--- src/rtl/uart_rx.sv ---
// uart_rx: 8N1 UART receiver. It pairs with the UART transmitter and uses the same parallel-side
// naming (data / data_en), so a receiver output can drive a transmitter input directly.
// Optional build macro: UART_RX_GLITCH_FILTER_EN. When it is defined, each bit decision is the
// 2-of-3 majority of the synchronised line over the last three clocks. When it is undefined, each
// bit decision is a single sample of the synchronised line. Timing and FSM are identical either way.
module uart_rx #(
    parameter int CLK_FREQ_KHz  = 50000,
    parameter int BAUD_RATE_BPS = 115200
) (
    input  logic       clk,
    input  logic       rst,
    input  logic       rx,
    output logic       data_en,
    output logic [7:0] data,
    output logic       rx_busy,
    output logic       frame_err
);

    localparam int BIT_CLOCKS = (CLK_FREQ_KHz * 1000) / BAUD_RATE_BPS;
    localparam int HALF_BIT   = BIT_CLOCKS / 2;
    localparam int CNT_W      = (BIT_CLOCKS > 2) ? $clog2(BIT_CLOCKS) : 1;

    localparam logic [CNT_W-1:0] BIT_LAST  = CNT_W'(BIT_CLOCKS - 1);
    localparam logic [CNT_W-1:0] HALF_LAST = CNT_W'(HALF_BIT - 1);

    // One-hot state encoding
    localparam logic [4:0] IDLE       = 5'b00001;
    localparam logic [4:0] START_BIT  = 5'b00010;
    localparam logic [4:0] DATA_BITS  = 5'b00100;
    localparam logic [4:0] STOP_BIT   = 5'b01000;
    localparam logic [4:0] BREAK_WAIT = 5'b10000;

    logic             rx_s1;
    logic             rx_s2;
    logic             sample;
    logic [4:0]       state;
    logic [CNT_W-1:0] bit_clk_cnt;
    logic [2:0]       data_bit_cnt;
    logic [7:0]       shift_data;

    // Two-flop synchroniser for the asynchronous serial line (idles high)
    always_ff @(posedge clk) begin
        if (rst) begin
            rx_s1 <= 1'b1;
            rx_s2 <= 1'b1;
        end else begin
            rx_s1 <= rx;
            rx_s2 <= rx_s1;
        end
    end

`ifdef UART_RX_GLITCH_FILTER_EN
    logic [1:0] rx_hist;

    function automatic logic majority3(input logic a, input logic b, input logic c);
        return (a & b) | (a & c) | (b & c);
    endfunction

    // Two previous synchronised values, so a one-clock spike is outvoted
    always_ff @(posedge clk) begin
        if (rst) begin
            rx_hist <= 2'b11;
        end else begin
            rx_hist <= {rx_hist[0], rx_s2};
        end
    end

    assign sample = majority3(rx_s2, rx_hist[0], rx_hist[1]);
`else
    assign sample = rx_s2;
`endif

    assign rx_busy = (state != IDLE);

    // Frame FSM: mid-bit sampling, byte assembly and the single-cycle output strobes
    always_ff @(posedge clk) begin
        if (rst) begin
            state        <= IDLE;
            bit_clk_cnt  <= '0;
            data_bit_cnt <= '0;
            data         <= 8'h00;
            data_en      <= 1'b0;
            frame_err    <= 1'b0;
        end else begin
            data_en   <= 1'b0;
            frame_err <= 1'b0;
            case (state)
                IDLE: begin
                    bit_clk_cnt  <= '0;
                    data_bit_cnt <= '0;
                    if (!rx_s2) begin
                        state <= START_BIT;
                    end
                end
                START_BIT: begin
                    // Half a bit in, re-check the start bit; a high line means a false start
                    if (bit_clk_cnt == HALF_LAST) begin
                        bit_clk_cnt <= '0;
                        state       <= sample ? IDLE : DATA_BITS;
                    end else begin
                        bit_clk_cnt <= bit_clk_cnt + 1'b1;
                    end
                end
                DATA_BITS: begin
                    if (bit_clk_cnt == BIT_LAST) begin
                        bit_clk_cnt <= '0;
                        shift_data  <= {sample, shift_data[7:1]};
                        if (data_bit_cnt == 3'd7) begin
                            data_bit_cnt <= '0;
                            state        <= STOP_BIT;
                        end else begin
                            data_bit_cnt <= data_bit_cnt + 3'd1;
                        end
                    end else begin
                        bit_clk_cnt <= bit_clk_cnt + 1'b1;
                    end
                end
                STOP_BIT: begin
                    // Leaving mid stop bit lets a start edge right after the stop bit be caught
                    if (bit_clk_cnt == BIT_LAST) begin
                        bit_clk_cnt <= '0;
                        if (sample) begin
                            data    <= shift_data;
                            data_en <= 1'b1;
                            state   <= IDLE;
                        end else begin
                            frame_err <= 1'b1;
                            state     <= BREAK_WAIT;
                        end
                    end else begin
                        bit_clk_cnt <= bit_clk_cnt + 1'b1;
                    end
                end
                BREAK_WAIT: begin
                    // A held-low line reports a single frame error, then waits for the line to idle
                    if (rx_s2) begin
                        state <= IDLE;
                    end
                end
                default: begin
                    state <= IDLE;
                end
            endcase
        end
    end

endmodule

--- config.mk ---
export PLATFORM = ihp-sg13g2
export DESIGN_NAME = uart_rx
export DESIGN_NICKNAME = d
export VERILOG_FILES = /design/src/rtl/uart_rx.sv
export SDC_FILE = /design/constraint.sdc
export NUM_CORES = 1
export LEC_CHECK = 0
export BUFFER_PORTS_ARGS = -buffer_cell sg13g2_buf_2
export CORE_MARGIN = 25
export CORE_UTILIZATION = 60
export CTS_CLUSTER_SIZE = 6
export DETAILED_ROUTE_END_ITERATION = 10
export PLACE_DENSITY = 0.82
export SKIP_LAST_GASP = 1
export SLEW_MARGIN = 20
export SYNTH_ARGS = -nofsm -noshare
export SYNTH_HDL_FRONTEND = slang
export SYNTH_SLANG_ARGS = --single-unit
--- constraint.sdc ---
create_clock -name clk -period 2.65 [get_ports clk]
set_input_delay 0.3975 -clock clk [delete_from_list [all_inputs] [get_ports clk]]
set_output_delay 0.3975 -clock clk [all_outputs]
set_load 0.03 [all_outputs]
==> impl_metrics.ini <==
[outcome]
status = complete, no violations

[routing]
metal2_length_mm = 2.85
wl_mm = 5.25
maxUsedRoutingLayer = Metal4
vias = 1494
metal3_length_mm = 2.26
drtIter0Drc = 103
wl_per_cell_microns = 20.3
vias_per_cell = 5.77
ant_nets = 0
first_pass_iters = 4
metal4_wirelength_microns = 136
drc = 0

[timing]
fin_crit_ns = 1.67
slew_headroom_pct = 85.0
tightest_slew_ns = 0.375
setup_violations = 0
drv_fanout = 0
fin_crit_sh_pct = 62.8
finalClockSkew_ns = 0.00372
hold_viol_final = 0
max_freq_mhz = 601
finalSetupTns_ns = 0
rsz0062_at_grt = false
slew_violations = 0

[cts]
clk_pin_slew_ns = 0.04
clockBufferDepth = 2
cts_sinks = 37
clockRootBuffer = buf_4
worstSkewPairLatency_ns = 0.23
ctsResizeCount = 0
cts_tree = built
postCtsSetupBuffers = 0
cts_buffers = 9
cts_hold_buffers = 0
h-tree-depth = 3

[global_route]
antenna_found_initial = 0
gr-usage-all-layers_pct = 4.97
grt_pass1_wl_mm = 8.91
grt_pass1_vias = 1504
overflow = 0
grt_max_degree = 9

[pwr]
max-vdd-ir-drop_mv = 3.82
p_per_area_nw_per_um2 = 301
total_power_mw = 1.19
p_leak_nw = 107

[floorplan]
rows = 19
die_area_sq_um = 15900
die_height_microns = 126
die_w_microns = 126
core_sq_um = 5410
num_tap_cells = 0
initial_core_util_pct = 64.2
io_pins = 14

[yosys]
ys_seq_area_share_pct = 52.2
synth_top_area_share_pct = 52.2
postSynthCellCount = 199
avgSynthCellArea_sq_um = 17.5
synth_top_area_cell = dfrbpq_1
netlist_area_sq_um = 3470
yosys_warnings = 1
synth-seq-cells = 37
synth.area.top_cells = dfrbpq_1 52%, a21oi_1 5.7%, mux2_1 4.7%, nand2_1 3.3%, o21ai_1 3.1%
yosysUniqueCellTypes = 33

[placement]
port_buffers = 13
dp_hpwl_mm = 4.14
place.gp.congestion = 0.486
placed_area_sq_um = 3820

[worst_setup_path]
cp.depth = 4
cpMaxStageDelayCell = nor3_1
critPathTopFamily = simple AND/OR/NAND/NOR gates
r2r_slack_ns = 1.26
crit_fanout = 7
crit_path_end_kind = primary output
start_kind = flip-flop
crit_end = rx_busy
crit_start = state[3]$_SDFFE_PP0P_
critical_path_buf_inv_count = 2
crit_arrival_ns = 1.27
r2r_cells = 5
slowest_delay_ns = 0.31
crit_type = reg -> out
reg2reg_to = state[2]$_SDFFE_PP0P_
crit_required_ns = 2.25
crit_chain = buf_1 -> nor3_1 -> nand2_1 -> buf_2
reg2reg_from = bit_clk_cnt[6]$_SDFFE_PP0P_

[min_path]
hold_class = reg -> reg
hold_depth = 1

[finish]
nets = 261
area_delta_synth_final_pct = 14.3
post_route_cells_drive_above_1_share_pct = 11.2
diodes = 0
design_area_sq_um = 3970
final_cell_mix = 37 x dfrbpq_1, 37 x tiehi, 22 x a21oi_1

[flow_run]
drv_cap = 0
## routing by layer
metal	GRT usage [%]	vias up
Metal1	-	812
Metal2	13.2	649
Metal3	7.39	33
Metal4	0	0
Metal5	0	-
## cell families (layout without fill, tap and decap cells)
group                  count (synthesis)  count (layout)  synth area share [%]
AND/OR/NAND/NOR                       88              88                  24.6
AO/OA/AOI/OAI                         44              44                  12.5
flip-flops                            37              37                  52.2
buffers and inverters                 14              38                  3.19
multiplexers                          10              10                  5.27
XOR/XNOR                               5               5                  2.09
other                                  1              37                 0.209
## cell type report
class                   count  area (sq um)
multi-input cells         147          1540
inverters                   7          38.1
clock buffers               9           131
tie cells                  37           269
fillers                   250          1440
flip-flops and latches     37          1810
repair buffers             19           161
clock inverters             3          16.3
## synth_stat cells (all sizes together)
library cell	count
dfrbpq	37
a21oi	22
nand2	17
o21ai	12
mux2	10
nand2b	9
nand3	9
nor2b	9
or3	8
a21o	7
buf	7
inv	7
nor2	7
and2	6
nand4	6
nor4	5
nor3	4
or2	4
xnor2	4
and4	3
a22oi	2
a221oi	1
and3	1
tiehi	1
xor2	1
## how the worst min path moves through the flow
stage | startpoint | end | slack (ns)
final | rx_s1$_SDFF_PP1_ | rx_s2$_SDFF_PP1_ | 0.29
after CTS | rx_s1$_SDFF_PP1_ | rx_s2$_SDFF_PP1_ | 0.29
after global placement | rx_s1$_SDFF_PP1_ | rx_s2$_SDFF_PP1_ | 0.27
after detailed placement | rx_s1$_SDFF_PP1_ | rx_s2$_SDFF_PP1_ | 0.27
after floorplan | rx_s1$_SDFF_PP1_ | rx_s2$_SDFF_PP1_ | 0.27
after global routing | rx_s1$_SDFF_PP1_ | rx_s2$_SDFF_PP1_ | 0.31
## stage by stage
| step | hold WS (ns) | setup slack (ns) | util [%] | cells |
|---|---|---|---|---|
| 3_3_place_gp | 0.268 | 1.30 | 70.7 | 247 |
| 5_1_grt | 0.313 | 0.883 | 73.4 | 259 |
| 6_report | 0.287 | 0.985 | 73.4 | 259 |
| 2_1_floorplan | 0.266 | 1.49 | - | 235 |
| 3_5_place_dp | 0.273 | 1.26 | 70.7 | 247 |
| 4_1_cts | 0.288 | 1.02 | 73.4 | 259 |
## registers in the layout, indices dropped and copies added (netlist names)
signal,flops
data,8
data_bit_cnt,3
data_en,1
bit_clk_cnt,9
frame_err,1
shift_data,8
state,5
rx_s1,1
rx_s2,1
## where the power goes
part | internal [mW] | switching [mW] | total [mW]
logic | 0.0520 | 0.0982 | 0.150
clock network | 0.128 | 0.124 | 0.252
registers | 0.773 | 0.0189 | 0.792
Power figures use the tool's default switching activity.
